## src/rtl/hazard_pkg.sv

```systemverilog
// ---------------------------------------------------------------------------
// hazard_pkg
// Shared types and helpers for the pipeline hazard resolver.
//   hz_state_t  : resolver FSM states (RUN, LU_STALL, FLUSH, FREEZE)
//   fwd_sel_t   : forwarding mux select encoding
//   hz_ctrl_t   : bundle of pipeline-register control outputs
//   fwd_select  : RAW-flag priority encoder (EX > MEM > WB > register file)
//   event_state : state requested by the non-freeze events (branch > nop)
//   decode_ctrl : Moore decode of a state into the control bundle
// ---------------------------------------------------------------------------
package hazard_pkg;

    typedef enum logic [1:0] {
        RUN      = 2'd0,
        LU_STALL = 2'd1,
        FLUSH    = 2'd2,
        FREEZE   = 2'd3
    } hz_state_t;

    typedef enum logic [1:0] {
        FWD_RF  = 2'd0,
        FWD_WB  = 2'd1,
        FWD_MEM = 2'd2,
        FWD_EX  = 2'd3
    } fwd_sel_t;

    typedef struct packed {
        logic pc_stall;
        logic if_id_stall;
        logic if_id_flush;
        logic id_ex_flush;
        logic ex_mem_stall;
        logic mem_wb_stall;
    } hz_ctrl_t;

    // While a load-use stall is requested the ID instruction is re-issued
    // next cycle, so whatever it forwards now is irrelevant: use the RF.
    function automatic fwd_sel_t fwd_select(
        input logic raw_a,
        input logic raw_b,
        input logic raw_c,
        input logic nop
    );
        fwd_sel_t sel;
        if (nop)        sel = FWD_RF;
        else if (raw_a) sel = FWD_EX;
        else if (raw_b) sel = FWD_MEM;
        else if (raw_c) sel = FWD_WB;
        else            sel = FWD_RF;
        return sel;
    endfunction

    // A taken branch discards the younger instruction, so it beats a
    // load-use stall of that same instruction.
    function automatic hz_state_t event_state(
        input logic branch_taken,
        input logic nop
    );
        hz_state_t st;
        if (branch_taken) st = FLUSH;
        else if (nop)     st = LU_STALL;
        else              st = RUN;
        return st;
    endfunction

    function automatic hz_ctrl_t decode_ctrl(input hz_state_t st);
        hz_ctrl_t c;
        c = '0;
        case (st)
            LU_STALL: begin
                c.pc_stall    = 1'b1;
                c.if_id_stall = 1'b1;
                c.id_ex_flush = 1'b1;
            end
            FLUSH: begin
                c.if_id_flush = 1'b1;
                c.id_ex_flush = 1'b1;
            end
            FREEZE: begin
                c.pc_stall     = 1'b1;
                c.if_id_stall  = 1'b1;
                c.ex_mem_stall = 1'b1;
                c.mem_wb_stall = 1'b1;
            end
            default: c = '0;
        endcase
        return c;
    endfunction

endpackage

```

## src/rtl/fwd_mux.sv

```systemverilog
// ---------------------------------------------------------------------------
// fwd_mux
// Combinational forwarding mux for one ID-stage source operand.
// Ports:
//   raw_a/raw_b/raw_c : operand matches EX / MEM / WB destination
//   nop               : load-use stall request (suppresses forwarding)
//   rd_rf             : register-file read data
//   wd_ex/wd_mem/wd_wb: in-flight write-back values
//   rd_fwd            : selected operand
// ---------------------------------------------------------------------------
module fwd_mux
    import hazard_pkg::*;
#(
    parameter int DW = 32
) (
    input  logic          raw_a,
    input  logic          raw_b,
    input  logic          raw_c,
    input  logic          nop,
    input  logic [DW-1:0] rd_rf,
    input  logic [DW-1:0] wd_ex,
    input  logic [DW-1:0] wd_mem,
    input  logic [DW-1:0] wd_wb,
    output logic [DW-1:0] rd_fwd
);

    fwd_sel_t sel;

    always_comb begin
        sel = fwd_select(raw_a, raw_b, raw_c, nop);
        case (sel)
            FWD_EX:  rd_fwd = wd_ex;
            FWD_MEM: rd_fwd = wd_mem;
            FWD_WB:  rd_fwd = wd_wb;
            default: rd_fwd = rd_rf;
        endcase
    end

endmodule

```

## src/rtl/hazard_resolver.sv

```systemverilog
// ---------------------------------------------------------------------------
// hazard_resolver
// Acts on RAW / load-use hazard flags for a five-stage pipeline: forwards
// ID operands, drives stall/flush enables of the pipeline registers,
// arbitrates bus wait > taken branch > load-use, and keeps saturating
// stall/flush counters plus a sticky consecutive-stall watchdog.
// Ports:
//   clk, rst_n                  : clock, asynchronous active-low reset
//   RAW_{A,B,C}_rR{1,2}         : per-operand EX/MEM/WB match flags
//   nop                         : load-use stall request
//   branch_taken_EX             : taken branch/jump in EX
//   bus_wait                    : memory not ready, freeze everything
//   rD1_ID, rD2_ID              : register-file read data
//   wD_EX, wD_MEM, wD_WB        : in-flight write-back values
//   rD1_fwd, rD2_fwd            : forwarded operands
//   pc_stall ... mem_wb_stall   : pipeline-register controls
//   stall_cnt, flush_cnt        : performance counters (saturating)
//   stall_err                   : sticky watchdog flag
// ---------------------------------------------------------------------------
module hazard_resolver
    import hazard_pkg::*;
#(
    parameter int DW        = 32,
    parameter int CNT_W     = 32,
    parameter int MAX_STALL = 15
) (
    input  logic             clk,
    input  logic             rst_n,
    input  logic             RAW_A_rR1,
    input  logic             RAW_A_rR2,
    input  logic             RAW_B_rR1,
    input  logic             RAW_B_rR2,
    input  logic             RAW_C_rR1,
    input  logic             RAW_C_rR2,
    input  logic             nop,
    input  logic             branch_taken_EX,
    input  logic             bus_wait,
    input  logic [DW-1:0]    rD1_ID,
    input  logic [DW-1:0]    rD2_ID,
    input  logic [DW-1:0]    wD_EX,
    input  logic [DW-1:0]    wD_MEM,
    input  logic [DW-1:0]    wD_WB,
    output logic [DW-1:0]    rD1_fwd,
    output logic [DW-1:0]    rD2_fwd,
    output logic             pc_stall,
    output logic             if_id_stall,
    output logic             if_id_flush,
    output logic             id_ex_flush,
    output logic             ex_mem_stall,
    output logic             mem_wb_stall,
    output logic [CNT_W-1:0] stall_cnt,
    output logic [CNT_W-1:0] flush_cnt,
    output logic             stall_err
);

    localparam int CONS_W = (MAX_STALL < 2) ? 1 : $clog2(MAX_STALL + 1);
    localparam logic [CONS_W-1:0] CONS_MAX = CONS_W'(MAX_STALL);

    // ---------------- forwarding ----------------
    logic [DW-1:0] rd1_mux;
    logic [DW-1:0] rd2_mux;

    fwd_mux #(.DW(DW)) u_fwd_rs1 (
        .raw_a  (RAW_A_rR1),
        .raw_b  (RAW_B_rR1),
        .raw_c  (RAW_C_rR1),
        .nop    (nop),
        .rd_rf  (rD1_ID),
        .wd_ex  (wD_EX),
        .wd_mem (wD_MEM),
        .wd_wb  (wD_WB),
        .rd_fwd (rd1_mux)
    );

    fwd_mux #(.DW(DW)) u_fwd_rs2 (
        .raw_a  (RAW_A_rR2),
        .raw_b  (RAW_B_rR2),
        .raw_c  (RAW_C_rR2),
        .nop    (nop),
        .rd_rf  (rD2_ID),
        .wd_ex  (wD_EX),
        .wd_mem (wD_MEM),
        .wd_wb  (wD_WB),
        .rd_fwd (rd2_mux)
    );

    // ---------------- state ----------------
    hz_state_t         state_q, state_d;
    hz_state_t         pend_q, pend_d;      // event latched on FREEZE entry
    logic [CNT_W-1:0]  stall_cnt_q, stall_cnt_d;
    logic [CNT_W-1:0]  flush_cnt_q, flush_cnt_d;
    logic [CONS_W-1:0] consec_q, consec_d;
    logic              stall_err_q, stall_err_d;
    logic              stall_cycle;
    logic              flush_cycle;
    hz_ctrl_t          ctrl;

    always_comb begin
        state_d = state_q;
        pend_d  = pend_q;
        if (bus_wait) begin
            state_d = FREEZE;
            if (state_q != FREEZE) begin
                pend_d = event_state(branch_taken_EX, nop);
            end
        end else if (state_q == FREEZE && pend_q != RUN) begin
            // Replay the event that was waiting behind the bus stall.
            state_d = pend_q;
        end else begin
            state_d = event_state(branch_taken_EX, nop);
        end
    end

    always_comb begin
        stall_cycle = (state_d == LU_STALL) || (state_d == FREEZE);
        flush_cycle = (state_d == FLUSH);

        stall_cnt_d = stall_cnt_q;
        if (stall_cycle && stall_cnt_q != '1) begin
            stall_cnt_d = stall_cnt_q + CNT_W'(1);
        end

        // Every FLUSH cycle stands for exactly one taken branch.
        flush_cnt_d = flush_cnt_q;
        if (flush_cycle && flush_cnt_q != '1) begin
            flush_cnt_d = flush_cnt_q + CNT_W'(1);
        end

        consec_d = '0;
        if (stall_cycle) begin
            consec_d = (consec_q == CONS_MAX) ? consec_q : consec_q + CONS_W'(1);
        end
        stall_err_d = stall_err_q | (consec_d == CONS_MAX);
    end

    always_ff @(posedge clk or negedge rst_n) begin
        if (!rst_n) begin
            state_q     <= RUN;
            pend_q      <= RUN;
            stall_cnt_q <= '0;
            flush_cnt_q <= '0;
            consec_q    <= '0;
            stall_err_q <= 1'b0;
        end else begin
            state_q     <= state_d;
            pend_q      <= pend_d;
            stall_cnt_q <= stall_cnt_d;
            flush_cnt_q <= flush_cnt_d;
            consec_q    <= consec_d;
            stall_err_q <= stall_err_d;
        end
    end

    // ---------------- outputs ----------------
    // Controls decode the next state so an event acts in the cycle it is
    // seen; reset forces every output low even while bus_wait is high.
    always_comb begin
        ctrl = rst_n ? decode_ctrl(state_d) : '0;
    end

    assign pc_stall     = ctrl.pc_stall;
    assign if_id_stall  = ctrl.if_id_stall;
    assign if_id_flush  = ctrl.if_id_flush;
    assign id_ex_flush  = ctrl.id_ex_flush;
    assign ex_mem_stall = ctrl.ex_mem_stall;
    assign mem_wb_stall = ctrl.mem_wb_stall;

    assign rD1_fwd   = rst_n ? rd1_mux : '0;
    assign rD2_fwd   = rst_n ? rd2_mux : '0;
    assign stall_cnt = stall_cnt_q;
    assign flush_cnt = flush_cnt_q;
    assign stall_err = stall_err_q;

endmodule
```

## config.mk

```make
export PLATFORM = ihp-sg13g2
export DESIGN_NAME = hazard_resolver
export DESIGN_NICKNAME = d
export VERILOG_FILES = /design/src/rtl/hazard_pkg.sv /design/src/rtl/fwd_mux.sv /design/src/rtl/hazard_resolver.sv
export SDC_FILE = /design/constraint.sdc
export NUM_CORES = 1
export LEC_CHECK = 0
export ABC_AREA = 1
export BUFFER_PORTS_ARGS = -buffer_cell sg13g2_buf_2
export CAP_MARGIN = 20
export CORE_ASPECT_RATIO = 1.4
export CORE_MARGIN = 20
export CORE_UTILIZATION = 47
export CTS_CLUSTER_DIAMETER = 50
export DETAILED_ROUTE_END_ITERATION = 12
export GPL_TIMING_DRIVEN = 1
export PLACE_DENSITY = 0.85
export SKIP_CTS_REPAIR_TIMING = 1
export SLEW_MARGIN = 20
export SYNTH_ARGS = -nofsm -noshare
export SYNTH_HDL_FRONTEND = slang
export SYNTH_SLANG_ARGS = --single-unit
```

## constraint.sdc

```tcl
create_clock -name clk -period 3.56 [get_ports clk]
set_clock_uncertainty 0.1 [all_clocks]
set_input_delay 0.356 -clock clk [delete_from_list [all_inputs] [get_ports clk]]
set_output_delay 0.356 -clock clk [all_outputs]
set_load 0.1 [all_outputs]
```

==> Yosys cells after proc, flatten, opt, wreduce, memory -nomap -nowiden <==
Cells that the tools add are included.
{ "word_totals": {"reg_bits": 73, "latchBits": 0, "ram_bits": 0, "rom_bits": 0, "elab_cells": 56, "memories": 0} }
{ "op_classes": {"n_addsub": 3, "multipliers": 0, "div_mod_pow": 0, "magnitude_cmp": 0, "eq_ne": 15, "shifts": 0, "n_mux": 23, "n_bitwise": 1, "reduce_logical": 8} }
{ "op_table": {"columns": ["operator", "n"], "rows": [
  ["32-bit case mux with 3 select lines", 2],
  ["32-bit by 1-bit adder with 32-bit output (second input constant)", 2],
  ["32-bit two-way mux", 2],
  ["32-bit inequality test (second input constant)", 2],
  ["2-bit two-way mux", 11],
  ["2-bit == test (second input constant)", 7],
  ["4-bit == test (second input constant)", 2],
  ["4-bit two-way mux", 2],
  ["2-bit by 1-bit == test with 1-bit output (second input constant)", 3],
  ["6-bit two-way mux", 1],
  ["1-bit two-way mux", 5],
  ["4-bit by 1-bit adder with 4-bit output (second input constant)", 1],
  ["2-bit OR reduction", 2],
  ["1-bit logical AND", 3],
  ["2-bit inequality test (second input constant)", 1],
  ["2-bit AND reduction", 1],
  ["2-bit nonzero test", 1],
  ["1-bit logical OR", 1],
  ["1-bit bitwise OR", 1]
]} }

==> Longest topological paths before layout <==
Gate-level depths: netlist of run 1.
{ "logic_depth": {"depth_word": 9, "ltp_mapped": 16, "mapped_depth_nobuf": 14} }

==> Hierarchy <==
From an unflattened synthesis of run 1, not the netlist that was laid out.
{ "hier_totals": {"cells_unflattened": 1022, "area_unflattened_um2": 11559.5} }
{ "modules_own_cells": {"columns": ["module", "n_inst", "cells_per_inst", "area_each_um2", "seq_area_each_um2"], "rows": [
  ["hazard_resolver", 1, 524, 7346.4, 3576.2],
  ["fwd_mux", 2, 249, 2106.5, 0.0]
]} }

==> Least setup slack after synthesis of run 1 <==
No wires, ideal clock.
{ "synth_timing": {"path_type": "input -> output", "from": "in nop", "to": "out mem_wb_stall", "arrival_ns": 2.226, "t_required_ns": 3.104, "path_slack_ns": 0.878, "path_stages": 6, "path_buffers": 2, "cell_sequence": "buf_1 > inv_1 > nor3_1 > nor3_2 > nor3_1 > buf_1"} }
{ "synth_between": {"elab_chain_cells": 7} }
{ "synth_rtl": {"columns": ["element", "line_no", "text"], "rows": [
  ["from (decl)", "hazard_resolver.sv:35", "input logic nop,"],
  ["1-bit two-way mux", "hazard_pkg.sv:61", "else if (nop) st = LU_STALL;"],
  ["2-bit two-way mux", "hazard_pkg.sv:60", "if (branch_taken) st = FLUSH;"],
  ["2-bit two-way mux", "hazard_resolver.sv:106", "end else if (state_q == FREEZE && pend_q != RUN) begin"],
  ["2-bit two-way mux", "hazard_resolver.sv:101", "if (bus_wait) begin"],
  ["2-bit == test", "hazard_pkg.sv:69", "case (st)"],
  ["2-bit two-way mux", "hazard_pkg.sv:69", null],
  ["6-bit two-way mux", "hazard_resolver.sv:158", "ctrl = rst_n ? decode_ctrl(state_d) : '0;"],
  ["to (decl)", "hazard_resolver.sv:50", "output logic mem_wb_stall,"]
]} }
Every way passes these cells.

==> Final worst setup path of run 1 <==
{ "layout_timing": {"from": "reg flush_cnt_q[0], in the netlist flush_cnt[0]", "to": "reg flush_cnt_q[18], in the netlist flush_cnt[18]"} }
{ "layout_between": {"elab_chain_cells": 2} }
{ "layout_rtl": {"columns": ["element", "line_no", "text"], "rows": [
  ["from (decl)", "hazard_resolver.sv:91", "logic [CNT_W-1:0] flush_cnt_q, flush_cnt_d;"],
  ["from (signal assigned)", "hazard_resolver.sv:148", "flush_cnt_q <= flush_cnt_d;"],
  ["branches (longest 2 deep; another with 32-bit by 1-bit adder with 32-bit output)", null, null]
]} }
Parallel ways; which one is timed is not known.
A chain may end at the register's enable or synchronous reset.

==> results.ini, run 1 <==
[run_status]
status = finished with violations
violations = max-fanout violations

[clock_network]
clock_latency_ps = 300
cts_buffers = 17
clock_sinks = 73
htreeDepth = 4
cts_root_buffer = buf_8
cts_max_path_buffers = 2
clk_pin_slew_ps = 30
cts_tree = built

[setup_path]
cp_max_fo = 8
cp-end-kind = register
reg2reg_from = flush_cnt[0]$_DFFE_PN0P_
startpoint_type = register
worstSetupStartpoint = flush_cnt[0]$_DFFE_PN0P_
reg2reg_slack_ps = 1030
arrival_ps = 2600
crit_type = reg -> reg
worstPathRequired_ps = 3630

[finish]
regArea_sq_um = 3580
multi_input_area_sq_um = 4660
n_antenna_cell = 0
finalInstanceArea_sq_um = 12700
layout.cells.non_filler = 1011
layout-area-overhead-vs-synth_pct = 40.8
fin_util_pct = 68.4
n_fill_cell = 985
final_layout_size_suffix_gt1_share_pct = 33.4
nets = 1177

[global_routing]
grt_usage_pct = 12.4
grt_overflow = 0
antenna_found_initial = 0
grt_pass1_vias = 6059
grt_max_degree = 17
grt_pass1_wl_mm = 44.1

[die]
fp.dieH_um = 204
num_rows = 42
initial_utilization_pct = 48.6
die_area_sq_um = 32000
num_tap_cells = 0
core-area_sq_um = 18500
die_w_um = 157
io_pins = 306

[logic_synthesis]
syn_inst = 658
ys.flop_type = dfrbpq_1
synth.avg_cell_area_sq_um = 13.7
synth_warnings = 1
ys_ff_latch = 73
synthDistinctLibCells = 28
synthesis.area_sq_um = 9000
yosysSeqAreaShare_pct = 39.8
synth_nets = 829

[routing]
viasPerCell = 6.37
drt_iter0_drc = 507
wl_metal2_mm = 13.1
drtPass1Iterations = 5
wirelength_mm = 31.1
metal3_length_mm = 15.6
vias = 6439
wl_metal4_mm = 1.99
wl_per_cell_um = 30.7
drc_errors = 0
ant_nets = 0

[timing]
fin_crit_sh_pct = 71.2
rsz0062_at_grt = no
drv_slew = 0
hold-worst-slack_ps = 182
slew_headroom_pct = 78.6
min_period_ps = 2530
final.setup.tns_ps = 0
drv_fanout = 1
worst_slack_ps = 1030
final_hold_viol_count = 0
max_freq_ghz = 0.395
worst_pin_slew_ps = 537
setup_viol = 0

[power]
report.power.total_mw = 3.31
internal-power_mw = 2.17
net-switching-power_mw = 1.13
pwr-share-comb_pct = 31.5
p_sw_share_pct = 34.2
p_leak_nw = 443
p_seq_share_pct = 39.7
clockPowerShare_pct = 28.8
ir_drop_uv = 3070
p_per_area_nw_per_um2 = 261

[placed_design]
port_buffers = 305
place_ws_ps = 1080
gp_congestion = 0.630
hpwlAfterDp_mm = 26.5
place_area_sq_um = 11900
placed_cells_incl_taps = 987

[run]
maxCapViolations = 0

[worst_hold_path]
hp-start = stall_err$_DFF_PN0_
min_path_type = reg -> reg

## cells by family after synthesis
group / after synthesis / share of synthesized area (%)
and+or+nand+nor: 195 / 18.5
DFF: 73 / 39.8
xor gates and xnor gates: 40 / 6.46
AOI/OAI and AO/OA: 240 / 26.8
buffers and inverters: 110 / 8.40
## cells in the final DEF, fill, tap and decap left out, drive strengths merged
cell / Yosys / routed
xnor2: 33 / 33
buf: 44 / 390
nor3: 28 / 28
a22oi: 130 / 130
dfrbpq: 73 / 73
nor2: 55 / 55
nand2: 55 / 55
a21o: 1 / 1
and3: 1 / 1
xor2: 7 / 7
nand2b: 8 / 8
o21ai: 23 / 23
nand4: 16 / 16
a21oi: 86 / 86
nand3b: 3 / 3
and2: 2 / 2
inv: 66 / 73
nand3: 15 / 15
nor2b: 12 / 12
## synth_stat cells, types with 3 or more instances
library cell | number | area share [%]
nand4_1 | 16 | 1.9
xnor2_1 | 33 | 5.3
a21oi_1 | 86 | 8.7
nand2_1 | 52 | 4.2
xor2_1 | 7 | 1.1
buf_8 | 3 | 0.79
dfrbpq_1 | 73 | 40
nand3b_1 | 3 | 0.42
nand2b_1 | 8 | 0.81
nor3_1 | 23 | 2.3
nor2b_1 | 11 | 1.1
o21ai_1 | 23 | 2.3
inv_1 | 63 | 3.8
buf_1 | 37 | 3.0
nor2_1 | 54 | 4.4
a22oi_1 | 130 | 16
nand2_2 | 3 | 0.36
nor3_2 | 5 | 0.91
nand3_1 | 15 | 1.5
## critical path, cell delays in order (launching register included)
cell and delay (ps):
dfrbpq_1 220, nand2_1 90, nor2b_1 120, nand4_1 160, nor3_1 160, nand4_1 120, nor3_1 140, nand4_1 220
nor3_2 150, nand4_1 180, nand2_1 210, buf_1 210, buf_1 190, nand2_1 80, o21ai_1 40
## worst paths after layout
kind | to | cells after the start
max reg2reg | flush_cnt[18]$_DFFE_PN0P_ | 14
min in group asynchronous | flush_cnt[9]$_DFFE_PN0P_ | 1
min reg2reg | stall_err$_DFF_PN0_ | 1
min | stall_err$_DFF_PN0_ | 1
max in group asynchronous | stall_cnt[21]$_DFFE_PN0P_ | 4
max | flush_cnt[18]$_DFFE_PN0P_ | 14
## layout make-up
class                      instances  share of cell area (%)
timing repair buffer             373                    25.8
inverter                          66                    2.91
multi-input combinational        475                    36.8
sequential                        73                    28.2
clock buffer                      17                    5.92
clock inverter                     7                   0.301
## power groups by stage
| stage | Combinational (mW) | Sequential [mW] | Clock, mW |
|---|---|---|---|
| CTS | 1.04 | 1.31 | 0.963 |
| floorplan | 0.491 | 1.59 | 0 |
| finish | 1.04 | 1.31 | 0.954 |
| detailed placement | 1.03 | 1.32 | 0 |
| global route | 1.09 | 1.32 | 1.00 |
| global placement | 1.02 | 1.32 | 0 |
## flip-flops by register name, indices dropped and copies added (netlist names)
| register | cells |
|---|---|
| stall_cnt | 32 |
| flush_cnt | 32 |
| pend_q | 2 |
| stall_err | 1 |
| state_q | 2 |
| consec_q | 4 |
## per-layer routing
| metal | track usage [%] | share of wire [%] | up-vias |
|---|---|---|---|
| Metal5 | 0.283 | 1.3 | - |
| Metal3 | 21.0 | 50 | 337 |
| Metal4 | 1.02 | 6.4 | 29 |
| Metal2 | 28.1 | 42 | 2941 |
| Metal1 | - | - | 3132 |
(Power assumes the default switching activity.)
==> run 2: changes to the inputs <==
- CORE_UTILIZATION: 47 -> 43
- PLACE_DENSITY: 0.85 -> 0.82
- clock period: 3.56 -> 2.3 ns (I/O delays scaled with it)
==> run 2 against run 1 <==
The run still ends with max-fanout violations unresolved; sequential power up 56%; register-to-register slack lost 920 ps; first-iteration DRC count fell by 6.1%; global-route usage shrank 1.1 points; sequential share of layout area fell by 0.67 points; fmax grew 15%; critical endpoint is now stall_cnt[23]$_DFFE_PN0P_; highest routed layer unchanged.
==> results.ini, run 2 (synthesis results as in run 1) <==
[run_status]
status = finished with violations
violations = max-fanout violations

[placed_design]
gp_congestion = 0.649  ; +3.1%
port_buffers = 305  ; unchanged
place_ws_ps = 104  ; -979 ps
hpwlAfterDp_mm = 25.5  ; -3.8%

[timing]
max_freq_ghz = 0.455  ; +15%
drv_slew = 0  ; unchanged
drv_fanout = 1  ; unchanged
hold-worst-slack_ps = 67.6  ; -114 ps
min_period_ps = 2200  ; -336 ps
slew_headroom_pct = 78.2  ; -0.34 points
final_hold_viol_count = 0  ; unchanged
setup_viol = 0  ; unchanged
worst_slack_ps = 102  ; -924 ps
worst_pin_slew_ps = 546  ; +8.52 ps
fin_crit_sh_pct = 95.5  ; +24 points

[power]
p_sw_share_pct = 34.0  ; -0.22 points
internal-power_mw = 3.44  ; +58%
report.power.total_mw = 5.21  ; +58%
p_seq_share_pct = 39.3  ; -0.4 points
net-switching-power_mw = 1.77  ; +57%
ir_drop_uv = 10400  ; +240%
pwr-share-comb_pct = 31.5  ; about the same
p_leak_nw = 545  ; +23%
clockPowerShare_pct = 29.2  ; +0.4 points
p_per_area_nw_per_um2 = 399  ; +53%

[setup_path]
startpoint_type = register
timing.critical_path.buf_inv = 1  ; -1
slowest_stage = dfrbpq_2
cpPeakStageDelay_ps = 210  ; about the same
r2r_end = stall_cnt[23]$_DFFE_PN0P_
reg2reg_from = stall_cnt[1]$_DFFE_PN0P_
path_cells = nand2_2 -> nor3_2 -> nand4_1 -> nor3_2 -> nand4_1 -> nor3_2 -> nand4_1 -> nor3_1 -> nand3_1 -> nand2_2 -> buf_2 -> nor2_1 -> xor2_1
critical_path.top_delay_family = simple AND/OR/NAND/NOR gates
r2r_cells = 13  ; -1
crit_type = reg -> reg
worstPathRequired_ps = 2360  ; -1270 ps
arrival_ps = 2260  ; -340 ps
reg2reg_slack_ps = 100  ; -920 ps
cp_max_fo = 6  ; -2
cp-end-kind = register

[global_routing]
antenna_found_initial = 0  ; unchanged
grt_pass1_wl_mm = 43.5  ; -1.3%
metal3_usage_pct = 19.2  ; -1.7 points
grt_usage_pct = 11.3  ; -1.1 points
grt_pass1_vias = 5996  ; -1.0%
grt_use_metal4_pct = 0.172  ; -0.85 points
metal2_usage_pct = 26.7  ; -1.4 points
busiest_layer = Metal2
grt_overflow = 0  ; unchanged
grt_max_degree = 17  ; unchanged

[clock_network]
cts_tree = built
clk_pin_slew_ps = 30  ; about the same
clock_sinks = 73  ; unchanged
clock_latency_ps = 290  ; about the same
htreeDepth = 4  ; unchanged
cts_root_buffer = buf_8
cts_buffers = 17  ; unchanged
cts_max_path_buffers = 2  ; unchanged

[die]
die_w_um = 162  ; +3.4%
initial_utilization_pct = 44.4  ; -4.2 points
fp.dieH_um = 211  ; +3.7%
core-area_sq_um = 20300  ; +9.5%
die_area_sq_um = 34300  ; +7.2%
num_tap_cells = 0  ; unchanged
io_pins = 306  ; unchanged
num_rows = 44  ; +4.8%

[routing]
drt_iter0_drc = 476  ; -6.1%
vias = 6416  ; -0.36%
drtPass1Iterations = 5  ; unchanged
viasPerCell = 6.13  ; -3.7%
drc_errors = 0  ; unchanged
ant_nets = 0  ; unchanged
wirelength_mm = 30.9  ; -0.55%
wl_per_cell_um = 29.5  ; -3.9%

[finish]
n_fill_cell = 1060  ; +7.6%
nets = 1204  ; +2.3%
fin_util_pct = 64.3  ; -4.1 points
layout-area-overhead-vs-synth_pct = 45.0
n_antenna_cell = 0  ; unchanged
final_cell_mix = 328 x buf_2, 130 x a22oi_1, 86 x a21oi_1
mostFrequentLayoutCell = buf_2
final_layout_size_suffix_gt1_share_pct = 36.2  ; +2.8 points

[worst_hold_path]
min_path_type = in -> async

[run]
maxCapViolations = 0  ; unchanged

run 2: worst reg2reg max path, stage delays in order, from the launching register on:
cell and delay, ps:
dfrbpq_2 210, nand2_2 80, nor3_2 100, nand4_1 200, nor3_2 170, nand4_1 200, nor3_2 160, nand4_1 170
nor3_1 130, nand3_1 140, nand2_2 120, buf_2 130, nor2_1 70, xor2_1 100
run 2: power groups by stage:
stage                     clock network (mW)  logic, mW  registers, mW
after floorplan                            0      0.760           2.48
after global placement                     0       1.59           2.05
after detailed placement                   0       1.61           2.06
after CTS                               1.55       1.62           2.05
after global routing                    1.60       1.72           2.06
final                                   1.52       1.64           2.05
run 2: metal layers:
| layer | wire, um | vias to the layer above |
|---|---|---|
| Metal3 | 15400 | 316 |
| Metal1 | - | 3170 |
| Metal4 | 1870 | 4 |
| Metal2 | 13600 | 2926 |
| Metal5 | 17 | - |
run 2: how the worst max path moves through the flow:
stage | startpoint | endpoint | slack [ps] | depth (start not counted)
5_1_grt | flush_cnt[1]$_DFFE_PN0P_ | flush_cnt[22]$_DFFE_PN0P_ | -100 | 14
6_report | stall_cnt[1]$_DFFE_PN0P_ | stall_cnt[23]$_DFFE_PN0P_ | 100 | 13
3_5_place_dp | stall_cnt[0]$_DFFE_PN0P_ | stall_cnt[4]$_DFFE_PN0P_ | 100 | 13
3_3_place_gp | flush_cnt[0]$_DFFE_PN0P_ | flush_cnt[10]$_DFFE_PN0P_ | 180 | 14
4_1_cts | stall_cnt[1]$_DFFE_PN0P_ | stall_cnt[6]$_DFFE_PN0P_ | 20 | 13
2_1_floorplan | flush_cnt[14]$_DFFE_PN0P_ | flush_cnt[5]$_DFFE_PN0P_ | 40 | 16
run 2: layout make-up:
class,instances,area [sq um],share of cell area [%]
inverter,66,368,2.82
clock buffer,25,807,6.19
clock inverter,7,38.1,0.292
multi-input combinational,475,4710,36.1
timing repair buffer,400,3520,27.0
sequential,73,3600,27.6
run 2: stage by stage:
step           instance area (sq um)  std cells  TNS [ps]
2_1_floorplan                   9030        658         0
3_3_place_gp                   12000        998         0
3_5_place_dp                   12000        998         0
4_1_cts                        12900       1030         0
5_1_grt                        13000       1046      -926
6_report                       13000       1046         0
==> run 3: changes to the inputs <==
- CORE_MARGIN: 20 -> default
- REMOVE_ABC_BUFFERS: default -> 1
==> run 3 against run 2 <==
The flow still finishes with violations (max-fanout violations); total power down 0.18%; combinational power grew 4%; register-to-register slack got worse by 40 ps; global-route usage is 0.50 points higher; critical path depth grew 1; wire length up 0.13%; final cell count fell by 0.57%; non-clock buffer count up 2; utilization is 0.44 points higher; die area down 5.4%; sequential cell count unchanged; count of clock-buffer cells in the layout is 8 lower; largest cell class unchanged.
==> results.ini, run 3 (synthesis results as in run 1) <==
[global_routing]
grt_usage_pct = 11.8  ; +0.50 points
grt_max_degree = 17  ; unchanged
grt_pass1_vias = 5985  ; -0.18%
grt_overflow = 0  ; unchanged
antenna_found_initial = 0  ; unchanged
grt_pass1_wl_mm = 43.5  ; about the same

[timing]
fin_crit_sh_pct = 97.3  ; +1.8 points
max_freq_ghz = 0.447  ; -1.8%
drv_slew = 0  ; unchanged
drv_fanout = 1  ; unchanged
final.setup.tns_ps = 0  ; unchanged
setup_viol = 0  ; unchanged
final_hold_viol_count = 0  ; unchanged
slew_headroom_pct = 85.9  ; +7.7 points
min_period_ps = 2240  ; +41.3 ps
worst_slack_ps = 61.2  ; -41.3 ps
worst_pin_slew_ps = 353  ; -193 ps
rsz0062_at_grt = yes

[routing]
wl_metal4_mm = 1.59  ; -15%
metal3_length_mm = 15.1  ; -2.1%
wl_metal2_mm = 14.2  ; +4.3%
wirelength_mm = 30.9  ; +0.13%
drc_errors = 0  ; unchanged
drt_iter0_drc = 538  ; +13%
vias = 6376  ; -0.62%
wl_per_cell_um = 29.8  ; +0.70%
maxUsedRoutingLayer = Metal5
viasPerCell = 6.13  ; about the same
ant_nets = 0  ; unchanged
drtPass1Iterations = 5  ; unchanged

[placed_design]
hpwlAfterDp_mm = 25.7  ; +0.75%
place_ws_ps = 85.7  ; -18.7 ps
placed_cells_incl_taps = 998  ; unchanged
place_area_sq_um = 12000  ; about the same
port_buffers = 305  ; unchanged
gp_congestion = 0.568  ; -13%

[clock_network]
clock_sinks = 73  ; unchanged
clock_latency_ps = 290  ; about the same
cts_root_buffer = buf_8
htreeDepth = 4  ; unchanged
clk_pin_slew_ps = 30  ; about the same
cts_max_path_buffers = 2  ; unchanged
cts_tree = built
cts_buffers = 17  ; unchanged

[finish]
n_antenna_cell = 0  ; unchanged
layout.cells.non_filler = 1040  ; -0.57%
mostFrequentLayoutCell = buf_2
final_layout_size_suffix_gt1_share_pct = 36.3  ; about the same
finalInstanceArea_sq_um = 13100  ; +0.68%
nets = 1206  ; +0.17%
final_cell_mix = 316 x buf_2, 130 x a22oi_1, 83 x a21oi_1
layout-area-overhead-vs-synth_pct = 46.0

[power]
p_seq_share_pct = 39.1  ; -0.2 points
p_per_area_nw_per_um2 = 396  ; -0.85%
p_sw_share_pct = 33.8  ; -0.22 points
clockPowerShare_pct = 28.1  ; -1.1 points
net-switching-power_mw = 1.76  ; -0.81%
internal-power_mw = 3.44  ; +0.15%
pwr-share-comb_pct = 32.8  ; +1.3 points
p_leak_nw = 539  ; -0.97%
ir_drop_uv = 8100  ; -22%

[setup_path]
cpPeakStageDelay_ps = 200  ; about the same
startpoint_type = register
critical_path.most_common_cell = nor3_2
arrival_ps = 2300  ; +40 ps
timing.critical_path.buf_inv = 2  ; +1
cp-end-kind = register
path_cells = nand2_2 -> nor3_2 -> nand4_1 -> nor3_2 -> nand4_1 -> nor3_2 -> nand4_1 -> nor3_2 -> nand3_1 -> nand2_2 -> buf_8 -> buf_16 -> nor3_2 -> a21oi_1
slowest_stage = dfrbpq_2
reg2reg_from = stall_cnt[1]$_DFFE_PN0P_
r2r_cells = 14  ; +1
worstPathRequired_ps = 2360  ; about the same
cp_max_fo = 8  ; +2
crit_type = reg -> reg
critical_path.top_delay_family = simple AND/OR/NAND/NOR gates
reg2reg_slack_ps = 60  ; -40 ps
r2r_end = stall_cnt[14]$_DFFE_PN0P_

[die]
initial_utilization_pct = 44.4  ; unchanged
core-area_sq_um = 20300  ; unchanged
die_w_um = 157  ; -3.1%
io_pins = 306  ; unchanged
fp.dieH_um = 206  ; -2.4%
die_area_sq_um = 32400  ; -5.4%
num_tap_cells = 0  ; unchanged
num_rows = 44  ; unchanged

[worst_hold_path]
min_path_type = in -> async

[run_status]
status = finished with violations
violations = max-fanout violations

[run]
maxCapViolations = 0  ; unchanged

==> run 3: final cells by class <==
type / count / area [sq um]
multi-input combinational: 475 / 4770
timing repair buffer: 402 / 3620
fill: 1056 / 7150
sequential: 73 / 3580
inverter: 66 / 376
clock inverter: 7 / 38.1
clock buffer: 17 / 749
==> run 3: metrics by stage <==
stage               power, mW  util (%)  hold WS [ps]
floorplan                3.18         -           168
global route             5.37      64.8          54.3
CTS                      5.14      63.1          51.4
global placement         3.64      59.3           173
finish                   5.20      64.8          64.8
detailed placement       3.66      59.3           175
==> run 3: how the worst max path moves through the flow <==
stage                     cells after the start                startpoint                        end  slack [ps]
after CTS                                    14  stall_cnt[0]$_DFFE_PN0P_  stall_cnt[12]$_DFFE_PN0P_          40
final                                        14  stall_cnt[1]$_DFFE_PN0P_  stall_cnt[14]$_DFFE_PN0P_          60
after global routing                         16  stall_cnt[1]$_DFFE_PN0P_  stall_cnt[30]$_DFFE_PN0P_        -100
after floorplan                               3                     rst_n                id_ex_flush        -750
after global placement                       14  flush_cnt[0]$_DFFE_PN0P_  flush_cnt[18]$_DFFE_PN0P_         230
after detailed placement                     14  flush_cnt[0]$_DFFE_PN0P_  flush_cnt[13]$_DFFE_PN0P_          90
==> run 3: power groups by stage <==
| stage | logic (mW) | clock network, mW | registers (mW) |
|---|---|---|---|
| 6_report | 1.71 | 1.46 | 2.03 |
| 5_1_grt | 1.78 | 1.54 | 2.05 |
| 4_1_cts | 1.63 | 1.48 | 2.03 |
| 3_5_place_dp | 1.62 | 0 | 2.04 |
| 3_3_place_gp | 1.60 | 0 | 2.04 |
| 2_1_floorplan | 0.709 | 0 | 2.47 |
==> run 3: metal layers <==
layer   track usage, %  vias up
Metal5               0        -
Metal3            19.6      285
Metal4           0.287        8
Metal1               -     3174
Metal2            28.2     2909
